**config.mk**
```make
export PLATFORM = asap7
export DESIGN_NAME = savior_move_ctrl
export DESIGN_NICKNAME = d
export VERILOG_FILES = /design/src/rtl/savior_move_ctrl_pkg.sv /design/src/rtl/savior_move_ctrl_btn_sync_edge.sv /design/src/rtl/savior_move_ctrl.sv
export SDC_FILE = /design/constraint.sdc
export NUM_CORES = 1
export LEC_CHECK = 0
export ABC_AREA = 1
export BUFFER_PORTS_ARGS = -buffer_cell BUFx2_ASAP7_75t_R
export CORE_ASPECT_RATIO = 1.5
export CORE_UTILIZATION = 35
export CORNER = BC
export DETAILED_ROUTE_END_ITERATION = 16
export HOLD_SLACK_MARGIN = 15.0
export PLACE_DENSITY = 0.58
export SYNTH_ARGS = -nofsm -noshare
export SYNTH_HDL_FRONTEND = slang
export SYNTH_HIERARCHICAL = 1
export SYNTH_MINIMUM_KEEP_SIZE = 0
export SYNTH_SLANG_ARGS = --single-unit
```
**constraint.sdc**
```tcl
# times in ps, capacitances in fF
create_clock -name clk -period 391 [get_ports clk]
set_input_delay 19.55 -clock clk [delete_from_list [all_inputs] [get_ports clk]]
set_output_delay 19.55 -clock clk [all_outputs]
set_load 1 [all_outputs]
```
**src/rtl/savior_move_ctrl_pkg.sv**
```systemverilog
// Shared types and edge/stop bit mapping for the savior movement controller.
package savior_pkg;

    typedef enum logic [2:0] {DIR_NONE, DIR_R, DIR_L, DIR_U, DIR_D} dir_t;
    typedef enum logic [1:0] {IDLE, MOVE, PUSH, BLOCKED} state_t;

    localparam int EDGE_L = 3;
    localparam int EDGE_T = 2;
    localparam int EDGE_R = 1;
    localparam int EDGE_B = 0;

    localparam int FP_MULT_DEFAULT = 64;

    // HitEdgeCode and stopSaviorSignal share one bit layout, indexed by motion direction
    function automatic logic [3:0] edgeMask(input dir_t d);
        logic [3:0] m;
        m = 4'b0000;
        case (d)
            DIR_R:   m[EDGE_R] = 1'b1;
            DIR_L:   m[EDGE_L] = 1'b1;
            DIR_U:   m[EDGE_T] = 1'b1;
            DIR_D:   m[EDGE_B] = 1'b1;
            default: m = 4'b0000;
        endcase
        return m;
    endfunction

    // The key mover reports blocking with its own bit order
    function automatic logic [3:0] stopKeyMask(input dir_t d);
        logic [3:0] m;
        case (d)
            DIR_R:   m = 4'b1000;
            DIR_L:   m = 4'b0010;
            DIR_U:   m = 4'b0001;
            DIR_D:   m = 4'b0100;
            default: m = 4'b0000;
        endcase
        return m;
    endfunction

endpackage

```
**src/rtl/savior_move_ctrl_btn_sync_edge.sv**
```systemverilog
// Two-flop synchronizer for an active-low button, plus a one-clk press pulse.
module btn_sync_edge (
    input  logic clk,
    input  logic resetN,
    input  logic btnN,
    output logic pressed,
    output logic fallPulse
);

    logic sync_p0, sync_p1, sync_p2;

    always_ff @(posedge clk or negedge resetN) begin
        if (!resetN) begin
            sync_p0 <= 1'b1;
            sync_p1 <= 1'b1;
            sync_p2 <= 1'b1;
        end else begin
            sync_p0 <= btnN;
            sync_p1 <= sync_p0;
            sync_p2 <= sync_p1;
        end
    end

    assign pressed   = ~sync_p1;
    assign fallPulse = sync_p2 & ~sync_p1;

endmodule

```
**src/rtl/savior_move_ctrl.sv**
```systemverilog
// Savior movement: button sync, per-frame direction select, fixed-point position
// integration and border push-back, feeding the key mover.
import savior_pkg::*;

module savior_move_ctrl #(
    parameter int INIT_X   = 32,
    parameter int INIT_Y   = 400,
    parameter int SPEED    = 128,
    parameter int FP_MULT  = FP_MULT_DEFAULT,
    parameter int PUSHBACK = 64
) (
    input  logic               clk,
    input  logic               resetN,
    input  logic               startOfFrame,
    input  logic               btnRightN,
    input  logic               btnLeftN,
    input  logic               btnUpN,
    input  logic               btnDownN,
    input  logic               btnMagnetN,
    input  logic               collisionSaviorBorder,
    input  logic [3:0]         HitEdgeCode,
    input  logic [3:0]         stopKeySignal,
    input  logic               startLevel2,
    input  logic               startLevel3,
    output logic               moveRightSav,
    output logic               moveLeftSav,
    output logic               moveUpSav,
    output logic [10:0]        XspeedSav,
    output logic [10:0]        YspeedSav,
    output logic               magnetMode,
    output logic [3:0]         stopSaviorSignal,
    output logic signed [10:0] topLeftX,
    output logic signed [10:0] topLeftY
);

    localparam int                 FP_SHIFT  = $clog2(FP_MULT);
    localparam logic signed [31:0] SPEED_FP  = 32'(SPEED);
    localparam logic signed [31:0] PUSH_FP   = 32'(PUSHBACK);
    localparam logic signed [31:0] INIT_X_FP = 32'(INIT_X * FP_MULT);
    localparam logic signed [31:0] INIT_Y_FP = 32'(INIT_Y * FP_MULT);

    function automatic logic signed [10:0] toPixel(input logic signed [31:0] acc);
        logic signed [31:0] px;
        px = acc >>> FP_SHIFT;
        return px[10:0];
    endfunction

    logic rightReq, leftReq, upReq, downReq, magnetPress;

    btn_sync_edge uSyncRight  (.clk(clk), .resetN(resetN), .btnN(btnRightN),  .pressed(rightReq), .fallPulse());
    btn_sync_edge uSyncLeft   (.clk(clk), .resetN(resetN), .btnN(btnLeftN),   .pressed(leftReq),  .fallPulse());
    btn_sync_edge uSyncUp     (.clk(clk), .resetN(resetN), .btnN(btnUpN),     .pressed(upReq),    .fallPulse());
    btn_sync_edge uSyncDown   (.clk(clk), .resetN(resetN), .btnN(btnDownN),   .pressed(downReq),  .fallPulse());
    btn_sync_edge uSyncMagnet (.clk(clk), .resetN(resetN), .btnN(btnMagnetN), .pressed(),         .fallPulse(magnetPress));

    dir_t reqDir;

    always_comb begin
        reqDir = DIR_NONE;
        if (rightReq)     reqDir = DIR_R;
        else if (leftReq) reqDir = DIR_L;
        else if (upReq)   reqDir = DIR_U;
        else if (downReq) reqDir = DIR_D;
    end

    state_t             state, stateNext;
    dir_t               frameDir, frameDirNext, blockDir, blockDirNext;
    logic signed [31:0] posX, posXNext, posY, posYNext;
    logic [3:0]         stopNext;
    logic               doStep, hitForward, levelStart;

    assign levelStart = startLevel2 | startLevel3;
    assign hitForward = collisionSaviorBorder && (|(HitEdgeCode & edgeMask(frameDir)));

    always_comb begin
        stateNext    = state;
        frameDirNext = frameDir;
        blockDirNext = blockDir;
        posXNext     = posX;
        posYNext     = posY;
        stopNext     = stopSaviorSignal;
        doStep       = 1'b0;
        if (levelStart) begin
            stateNext    = IDLE;
            frameDirNext = DIR_NONE;
            blockDirNext = DIR_NONE;
            posXNext     = INIT_X_FP;
            posYNext     = INIT_Y_FP;
            stopNext     = 4'b0000;
        end else begin
            case (state)
                IDLE: begin
                    if (startOfFrame && reqDir != DIR_NONE) begin
                        stateNext = MOVE;
                        doStep    = 1'b1;
                    end
                end
                MOVE: begin
                    // A forward wall hit preempts both the frame step and any key-mover block
                    if (hitForward) begin
                        stateNext    = PUSH;
                        blockDirNext = frameDir;
                    end else if (startOfFrame) begin
                        if (reqDir == DIR_NONE) stateNext = IDLE;
                        else                    doStep    = 1'b1;
                    end
                end
                PUSH: begin
                    if (startOfFrame) begin
                        stateNext = BLOCKED;
                        stopNext  = edgeMask(blockDir);
                        case (blockDir)
                            DIR_R:   posXNext = posX - PUSH_FP;
                            DIR_L:   posXNext = posX + PUSH_FP;
                            DIR_U:   posYNext = posY + PUSH_FP;
                            DIR_D:   posYNext = posY - PUSH_FP;
                            default: posXNext = posX;
                        endcase
                    end
                end
                BLOCKED: begin
                    if (startOfFrame && reqDir != blockDir) begin
                        stopNext = 4'b0000;
                        if (reqDir == DIR_NONE) begin
                            stateNext = IDLE;
                        end else begin
                            stateNext = MOVE;
                            doStep    = 1'b1;
                        end
                    end
                end
                default: stateNext = IDLE;
            endcase
            if (startOfFrame) frameDirNext = reqDir;
            if (doStep && !(|(stopKeySignal & stopKeyMask(reqDir)))) begin
                case (reqDir)
                    DIR_R:   posXNext = posX + SPEED_FP;
                    DIR_L:   posXNext = posX - SPEED_FP;
                    DIR_U:   posYNext = posY - SPEED_FP;
                    DIR_D:   posYNext = posY + SPEED_FP;
                    default: posXNext = posX;
                endcase
            end
        end
    end

    always_ff @(posedge clk or negedge resetN) begin
        if (!resetN) begin
            state            <= IDLE;
            frameDir         <= DIR_NONE;
            blockDir         <= DIR_NONE;
            posX             <= INIT_X_FP;
            posY             <= INIT_Y_FP;
            stopSaviorSignal <= 4'b0000;
        end else begin
            state            <= stateNext;
            frameDir         <= frameDirNext;
            blockDir         <= blockDirNext;
            posX             <= posXNext;
            posY             <= posYNext;
            stopSaviorSignal <= stopNext;
        end
    end

    // Magnet state survives level restarts; only the hard reset clears it
    always_ff @(posedge clk or negedge resetN) begin
        if (!resetN)          magnetMode <= 1'b0;
        else if (magnetPress) magnetMode <= ~magnetMode;
    end

    always_comb begin
        moveRightSav = 1'b1;
        moveLeftSav  = 1'b1;
        moveUpSav    = 1'b1;
        case (frameDir)
            DIR_R: moveRightSav = 1'b0;
            DIR_L: moveLeftSav  = 1'b0;
            DIR_U: moveUpSav    = 1'b0;
            DIR_D: begin
                moveLeftSav = 1'b0;
                moveUpSav   = 1'b0;
            end
            default: moveRightSav = 1'b1;
        endcase
    end

    assign XspeedSav = 11'(SPEED);
    assign YspeedSav = 11'(SPEED);
    assign topLeftX  = toPixel(posX);
    assign topLeftY  = toPixel(posY);

endmodule

```
==> key figures, run 1 <==
Placement
  – Post-place setup slack: roughly 74 ps
  – Number of instances in the placed design: 740
  – Last weighted congestion value of the routability-driven placer: about 0.56
  – Number of input and output port buffers inserted: 48
  – Final HPWL DP: 1100 um
  – Cell area after placement: approximately 72 um2

Die
  – Height of the chip: between 15 and 20 um
  – Core footprint: between 150 and 200 um2
  – Die area: 246 um2
  – Std cell rows: 61
  – Top-level I/O count: around 70
  – Initial standard-cell utilization of the core: 35.7%
  – Chip Width: around 13 um

Worst setup path
  – Crit path max-delay cell type: DFFASRHQNx1
  – Critical setup path kind: reg2reg
  – Data arrival time of the critical path: between 300 and 400 ps
  – Startpoint types: flop
  – Worst stage delay on the critical path: just under 60 ps
  – CP top delay family: simple AND/OR/NAND/NOR gates
  – Worst r2r src: uSyncLeft/sync_p1
  – Critical-path maximum fanout: 16
  – Number of buffer and inverter instances along the worst setup path: 2
  – Logic depth of the worst path, buffers included: 13
  – R2R depth: 13
  – Required time at the worst-slack endpoint: between 400 and 500 ps
  – Critical path cell sequence: NOR2x2 -> NAND2x2 -> FAx1 -> INVx1 -> FAx1 -> INVx1 -> NAND3x1 -> AND2x2 -> NAND2x1 -> NAND3x1 -> OAI21x1 -> AND2x2 -> NOR2x2
  – Timing startpoint of the critical path: uSyncLeft/sync_p1
  – Type of destination of the critical path: flop

Drt
  – Violation count after the first detailed-routing iteration: between 80 and 90
  – ANT nets after route: 0
  – Total M3 wirelength after detailed routing: 808 um
  – Total Wirelength: 1380 um
  – M4 Routed Length: roughly 70 um
  – Vias after detailed routing: around 4,700
  – Mean number of vias per cell: roughly 6.1
  – WL per Instance: between 1.5 and 2 um
  – DRC viols: 0
  – Total iterations of the first detailed-routing run: 2
  – Wire length on M2: ~460 um

GRT
  – Global-route wire length before repair: between 2000 and 2500 um
  – Largest net degree at the start of global routing: 47
  – Total global routing overflow: 0
  – Number of global-route vias before repair: around 4,700
  – Total Routing Usage GR: 6.92%

Synth
  – Synthesized area per cell: about 0.12 um2
  – Synthesized instance count: roughly 540
  – Cell area after technology mapping: 65.3 um2
  – Ys Warns: 37

Finish
  – Leading cell type in the layout, fill and taps excluded: INVx1
  – Most used cells in the layout excluding fill and tap cells: INVx1 (81), BUFx2 (71), AO21x1 (60)
  – Fin cells: ~770
  – Inserted Diodes: 0
  – Final design utilization: between 40 and 50%
  – Design Area, Final: around 75 um2
  – Area added between synthesis and finish: 14.6%
  – Total number of nets in the final design: ~670
  – Layout fillers: about 1,000
  – Proportion of layout cells with a drive suffix above 1: between 30% and 40%

Pwr
  – Internal power contribution: ~230 uW
  – Power density over the cells: about 4900 nW/um2
  – Clk pwr share: 31.6%
  – Sequential share of power: ~35%
  – Combinational share of power: approximately a third
  – Peak VDD IR: roughly 1900 uV
  – Switching share of power: ~37%
  – Switching power summed over all nets: roughly 140 uW
  – Final Power: between 300 and 400 uW
  – Leakage: 44.6 nW

STA
  – Min Tclk post-route: between 300 and 400 ps
  – Final setup vio count: 0
  – Maximum achievable frequency: about 3000 MHz
  – Period Utilization, post-route: between 80 and 90%
  – Number of hold violations in the final report: 0
  – Setup ws final: between 60 and 70 ps
  – Final worst clock skew: ~3.5 ps
  – Tightest Pin Transition: approximately 190 ps
  – Post-route setup TNS: 0 ps
  – Unrepaired setup endpoints after global routing: no
  – Number of max-slew violations in the final report: 0
  – Normalized max-slew margin: 41.0%
  – Worst hold margin: about 17 ps

Clock tree
  – Largest buffer count on any clock path: 2
  – Inserted Clock Buffers: 5
  – Insertion delay to the later sink of the worst-skew pair: ~45 ps
  – Post-CTS repair timing setup buffer count: 0
  – Resize count post-CTS: 0
  – Cts hold-fix bufs: 23
  – Number of H-tree levels: 2
  – Clock transition at path regs: 22 ps
  – CTS tree: done
  – CTS sink cnt: 46
  – Root Buffer Master: BUFx4

Min path
  – Min-Delay Path Class: in2async

Job
  – Max_cap viols: 0

Status
  – Run status: finished, final reports clean
flip-flops by register name, indices dropped and copies added, names as in the netlist:
register,flops
posX,11
posY,11
stopSaviorSignal,4
blockDir,3
frameDir,3
state,2
magnetMode,1
uSyncDown/sync_p0,1
uSyncDown/sync_p1,1
uSyncLeft/sync_p0,1
uSyncLeft/sync_p1,1
uSyncMagnet/sync_p0,1
uSyncMagnet/sync_p1,1
uSyncMagnet/sync_p2,1
uSyncRight/sync_p0,1
uSyncRight/sync_p1,1
uSyncUp/sync_p0,1
uSyncUp/sync_p1,1
layer usage:
| metal | part of all wire (%) | global-route usage (%) |
|---|---|---|
| M5 | 3.0 | 1.68 |
| M4 | 5.2 | 1.29 |
| M3 | 58 | 17.4 |
| M2 | 33 | 12.7 |
| M6 | 0 | 0 |
| M7 | 0 | 0 |
worst register-to-register path, delay by kind of cell, from the launching register on:
family	cells	stage delay (ps)
AO/OA/AOI/OAI	1	14
AND/OR/NAND/NOR	8	138
buffers and inverters	2	38
flip-flops	1	58
adder cells (fa/ha/maj)	2	64
layout make-up:
cell class | instances | area (um2) | share of cell area [%]
multi-input combinational | 366 | 40.6 | 54.3
sequential | 46 | 17.4 | 23.3
clock buffer | 6 | 0.744 | 0.993
clock inverter | 2 | 0.175 | 0.234
inverter | 87 | 3.94 | 5.25
tie | 68 | 2.97 | 3.97
tap | 122 | 3.56 | 4.75
timing repair buffer | 74 | 5.44 | 7.26
final timing paths:
check                                       to  slack (ps)
max reg2reg                           posY[16]          67
max                                   posY[16]          67
max in group asynchronous  uSyncMagnet/sync_p2         297
min reg2reg                uSyncMagnet/sync_p1          30
min in group clk            uSyncRight/sync_p0          19
min                                   posX[13]          17
power groups by stage:
stage | sequential, mW | combinational [mW] | clock (mW)
6_report | 0.131 | 0.122 | 0.116
5_1_grt | 0.131 | 0.128 | 0.123
4_1_cts | 0.131 | 0.122 | 0.119
3_5_place_dp | 0.134 | 0.117 | 0
3_3_place_gp | 0.134 | 0.116 | 0
2_1_floorplan | 0.133 | 0.103 | 0
(Power assumes the default switching activity.)
==> run 2, diff against run 1 <==
--- a/config.mk
+++ b/config.mk
@@ -5,14 +5,14 @@
 export SDC_FILE = /design/constraint.sdc
 export NUM_CORES = 1
 export LEC_CHECK = 0
-export ABC_AREA = 1
+export ABC_AREA = 0
 export BUFFER_PORTS_ARGS = -buffer_cell BUFx2_ASAP7_75t_R
 export CORE_ASPECT_RATIO = 1.5
 export CORE_UTILIZATION = 35
 export CORNER = BC
 export DETAILED_ROUTE_END_ITERATION = 16
 export HOLD_SLACK_MARGIN = 15.0
-export PLACE_DENSITY = 0.58
+export PLACE_DENSITY = 0.6
 export SYNTH_ARGS = -nofsm -noshare
 export SYNTH_HDL_FRONTEND = slang
 export SYNTH_HIERARCHICAL = 1
==> constraint.sdc (replaced) <==
# times in ps, capacitances in fF
create_clock -name clk -period 280 [get_ports clk]
set_input_delay 14 -clock clk [delete_from_list [all_inputs] [get_ports clk]]
set_output_delay 14 -clock clk [all_outputs]
set_load 1 [all_outputs]
==> run 2 against run 1 <==
Clock skew down 0.50 ps. Cell count down 2.9%. Total power up 35%. Critical path depth down 1. Register-to-register slack worse by 65 ps. Critical path type unchanged. Sequential power up 40%. Count of clock-buffer cells in the layout unchanged. Routed wire length up 6.9%. Utilization up 1.5 points. Clock power up 42%. Flip-flop and latch count unchanged. Largest power group unchanged. Synthesized cell count down 9.6%.
==> key figures, run 2 <==
Pwr
  – Internal power contribution: 318 uW (was 232 uW)
  – Final Power: 497 uW (was 369 uW)
  – Power density over the cells: 6670 nW/um2 (was 4920 nW/um2)
  – Sequential share of power: 37.1% (was 35.4%)
  – Switching share of power: 35.9% (was 37.0%)
  – Clk pwr share: 33.3% (was 31.6%)
  – Switching power summed over all nets: 178 uW (was 136 uW)
  – Leakage: 46.3 nW (was 44.6 nW)
  – Combinational share of power: 29.7% (was 33.0%)
  – Peak VDD IR: 2160 uV (was 1940 uV)

Finish
  – Most used cells in the layout excluding fill and tap cells: BUFx2 (81), INVx1 (53), TIEHIx1 (48) (was INVx1 (81), BUFx2 (71), AO21x1 (60))
  – Total number of nets in the final design: 652 (was 672)
  – Fin cells: 749 (was 771)
  – Inserted Diodes: 0 (unchanged)
  – Leading cell type in the layout, fill and taps excluded: BUFx2 (was INVx1)
  – Layout fillers: 958 (was 1,000)
  – Largest regs: posX (11), posY (11), stopSaviorSignal (4) (unchanged)
  – Proportion of layout cells with a drive suffix above 1: 42.1% (was 32.4%)
  – Design Area, Final: 74.5 um2 (was 74.9 um2)
  – Area added between synthesis and finish: 19.1% (was 14.6%)

Clock tree
  – Root Buffer Master: BUFx4 (unchanged)
  – Number of H-tree levels: 2 (unchanged)
  – Clock transition at path regs: 23 ps (was 22 ps)
  – Insertion delay to the later sink of the worst-skew pair: 45 ps (about the same)
  – Largest buffer count on any clock path: 2 (unchanged)
  – CTS sink cnt: 46 (unchanged)
  – Inserted Clock Buffers: 5 (unchanged)
  – CTS tree: done (unchanged)

STA
  – Final setup vio count: 0 (unchanged)
  – Min Tclk post-route: 278 ps (was 324 ps)
  – Worst hold margin: 15.0 ps (was 16.9 ps)
  – Tightest Pin Transition: 108 ps (was 189 ps)
  – Normalized max-slew margin: 66.3% (was 41.0%)
  – Period Utilization, post-route: 99.4% (was 83.0%)
  – Number of max-slew violations in the final report: 0 (unchanged)
  – Final worst clock skew: 3.00 ps (was 3.50 ps)
  – Unrepaired setup endpoints after global routing: yes (was no)
  – Post-route setup TNS: 0 ps (unchanged)
  – Number of hold violations in the final report: 0 (unchanged)
  – Maximum achievable frequency: 3590 MHz (was 3080 MHz)

Die
  – Std cell rows: 60 (was 61)
  – Die area: 237 um2 (was 246 um2)
  – Height of the chip: 18.4 um (was 18.7 um)
  – Initial standard-cell utilization of the core: 35.6% (was 35.7%)
  – Chip Width: 12.9 um (was 13.2 um)
  – Core footprint: 176 um2 (was 183 um2)
  – Top-level I/O count: 71 (unchanged)

Job
  – Max_cap viols: 0 (unchanged)

Worst setup path
  – Critical path cell sequence: NOR3x2 -> AND2x4 -> INVx5 -> FAx1 -> INVx1 -> FAx1 -> AO32x1 -> AND5x1 -> AO21x1 -> AND4x2 -> OR5x1 -> OAI21x1 (was NOR2x2 -> NAND2x2 -> FAx1 -> INVx1 -> FAx1 -> INVx1 -> NAND3x1 -> AND2x2 -> NAND2x1 -> NAND3x1 -> OAI21x1 -> AND2x2 -> NOR2x2)
  – Worst stage delay on the critical path: 53 ps (was 58 ps)
  – Type of destination of the critical path: flop (unchanged)
  – Critical setup path kind: reg2reg (unchanged)
  – Startpoint types: flop (unchanged)
  – Crit path max-delay cell type: DFFASRHQNx1 (unchanged)
  – Required time at the worst-slack endpoint: 314 ps (was 422 ps)
  – Crit-path most repeated cell: FAx1
  – Data arrival time of the critical path: 312 ps (was 355 ps)
  – Critical-path maximum fanout: 3 (was 16)

GRT
  – Number of global-route vias before repair: 4,688 (was 4,714)
  – Total global routing overflow: 0 (unchanged)
  – Global-route wire length before repair: 2330 um (was 2220 um)
  – M3 capacity usage during global routing: 17.7% (was 17.4%)
  – Largest net degree at the start of global routing: 28 (was 47)
  – Top Usage Layer GRT: M3 (unchanged)
  – Total Routing Usage GR: 7.61% (was 6.92%)
  – Grt M4 use: 1.51% (was 1.29%)
  – GR Util M2: 15.5% (was 12.7%)

Drt
  – Mean number of vias per cell: 6.64 (was 6.10)
  – WL per Instance: 1.97 um (was 1.80 um)
  – Vias after detailed routing: 4,972 (was 4,705)
  – ANT nets after route: 0 (unchanged)
  – Violation count after the first detailed-routing iteration: 75 (was 84)
  – Total iterations of the first detailed-routing run: 4 (was 2)
  – Total Wirelength: 1480 um (was 1380 um)
  – DRC viols: 0 (unchanged)

Placement
  – Number of input and output port buffers inserted: 48 (unchanged)
  – Cell area after placement: 70.8 um2 (was 72.3 um2)
  – Number of instances in the placed design: 704 (was 740)
  – Last weighted congestion value of the routability-driven placer: 0.556 (was 0.557)
  – Final HPWL DP: 1140 um (was 1100 um)

Min path
  – Min-Delay Path Class: in2async (unchanged)

Status
  – Run status: finished, final reports clean (unchanged)

Synth
  – Cell area after technology mapping: 62.5 um2 (was 65.3 um2)
  – Synthesized instance count: 490 (was 542)
  – Ys Warns: 37 (unchanged)
  – Synthesized area per cell: 0.128 um2 (was 0.121 um2)
## run 2: repair_timing
item	4_1_cts	5_1_grt
hold endpoints to repair	42	0
setup buffers	0	4
pin swaps	2	5
gates resized for setup	0	0
endpoints found under the setup margin	1	3
hold buffers	33	0
cloned	0	0
## run 2: cell type report
| cell class | count | area (um2) | area share [%] |
|---|---|---|---|
| clock inverter | 2 | 0.175 | 0.235 |
| tap | 120 | 3.50 | 4.70 |
| clock buffer | 6 | 0.744 | 0.998 |
| timing repair buffer | 126 | 9.84 | 13.2 |
| inverter | 59 | 2.80 | 3.76 |
| sequential | 46 | 17.4 | 23.4 |
| tie | 68 | 2.97 | 3.99 |
| multi-input combinational | 322 | 37.0 | 49.7 |
## run 2: power by group through the flow
stage          logic (mW)  clock network [mW]  registers [mW]
2_1_floorplan       0.118                   0           0.185
5_1_grt             0.154               0.173           0.185
4_1_cts             0.146               0.167           0.184
6_report            0.147               0.165           0.184
3_5_place_dp        0.135                   0           0.190
3_3_place_gp        0.135                   0           0.190
## run 2: worst max-delay path, delay by kind of cell, from the launching register on
| family | cells | cell delay [ps] |
|---|---|---|
| and+or+nand+nor | 5 | 101 |
| AOI/OAI and AO/OA | 3 | 55 |
| DFF | 1 | 53 |
| adders and majority gates | 2 | 36 |
| buffers and inverters | 2 | 21 |
## run 2: path summary, 6_finish.rpt
path / slack [ps] / cells past startpoint / endpoint / startpoint
setup / recovery: 2 / 12 / posY[16] / uSyncUp/sync_p1
hold / removal: 15 / 5 / posY[7] / resetN
setup reg to reg: 2 / 12 / posY[16] / uSyncUp/sync_p1
hold reg to reg: 31 / 1 / uSyncLeft/sync_p1 / uSyncLeft/sync_p0
max in group asynchronous: 197 / 5 / posX[11] / resetN
min in group clk: 17 / 4 / frameDir[1] / startOfFrame
## run 2: metrics by stage
step | util (%) | worst slack (ps)
final | 42.4 | 1.81
after floorplan | - | -35.9
after global placement | 40.3 | 6.17
after global routing | 42.4 | -5.80
after CTS | 42.2 | 0.608
after detailed placement | 40.3 | 1.74
## run 2: layer usage
layer / vias up / wire length, um
M1: 1857 / -
M2: 2807 / 496
M3: 267 / 832
M4: 41 / 109
M5: 0 / 40
M6: 0 / 0
M7: - / 0
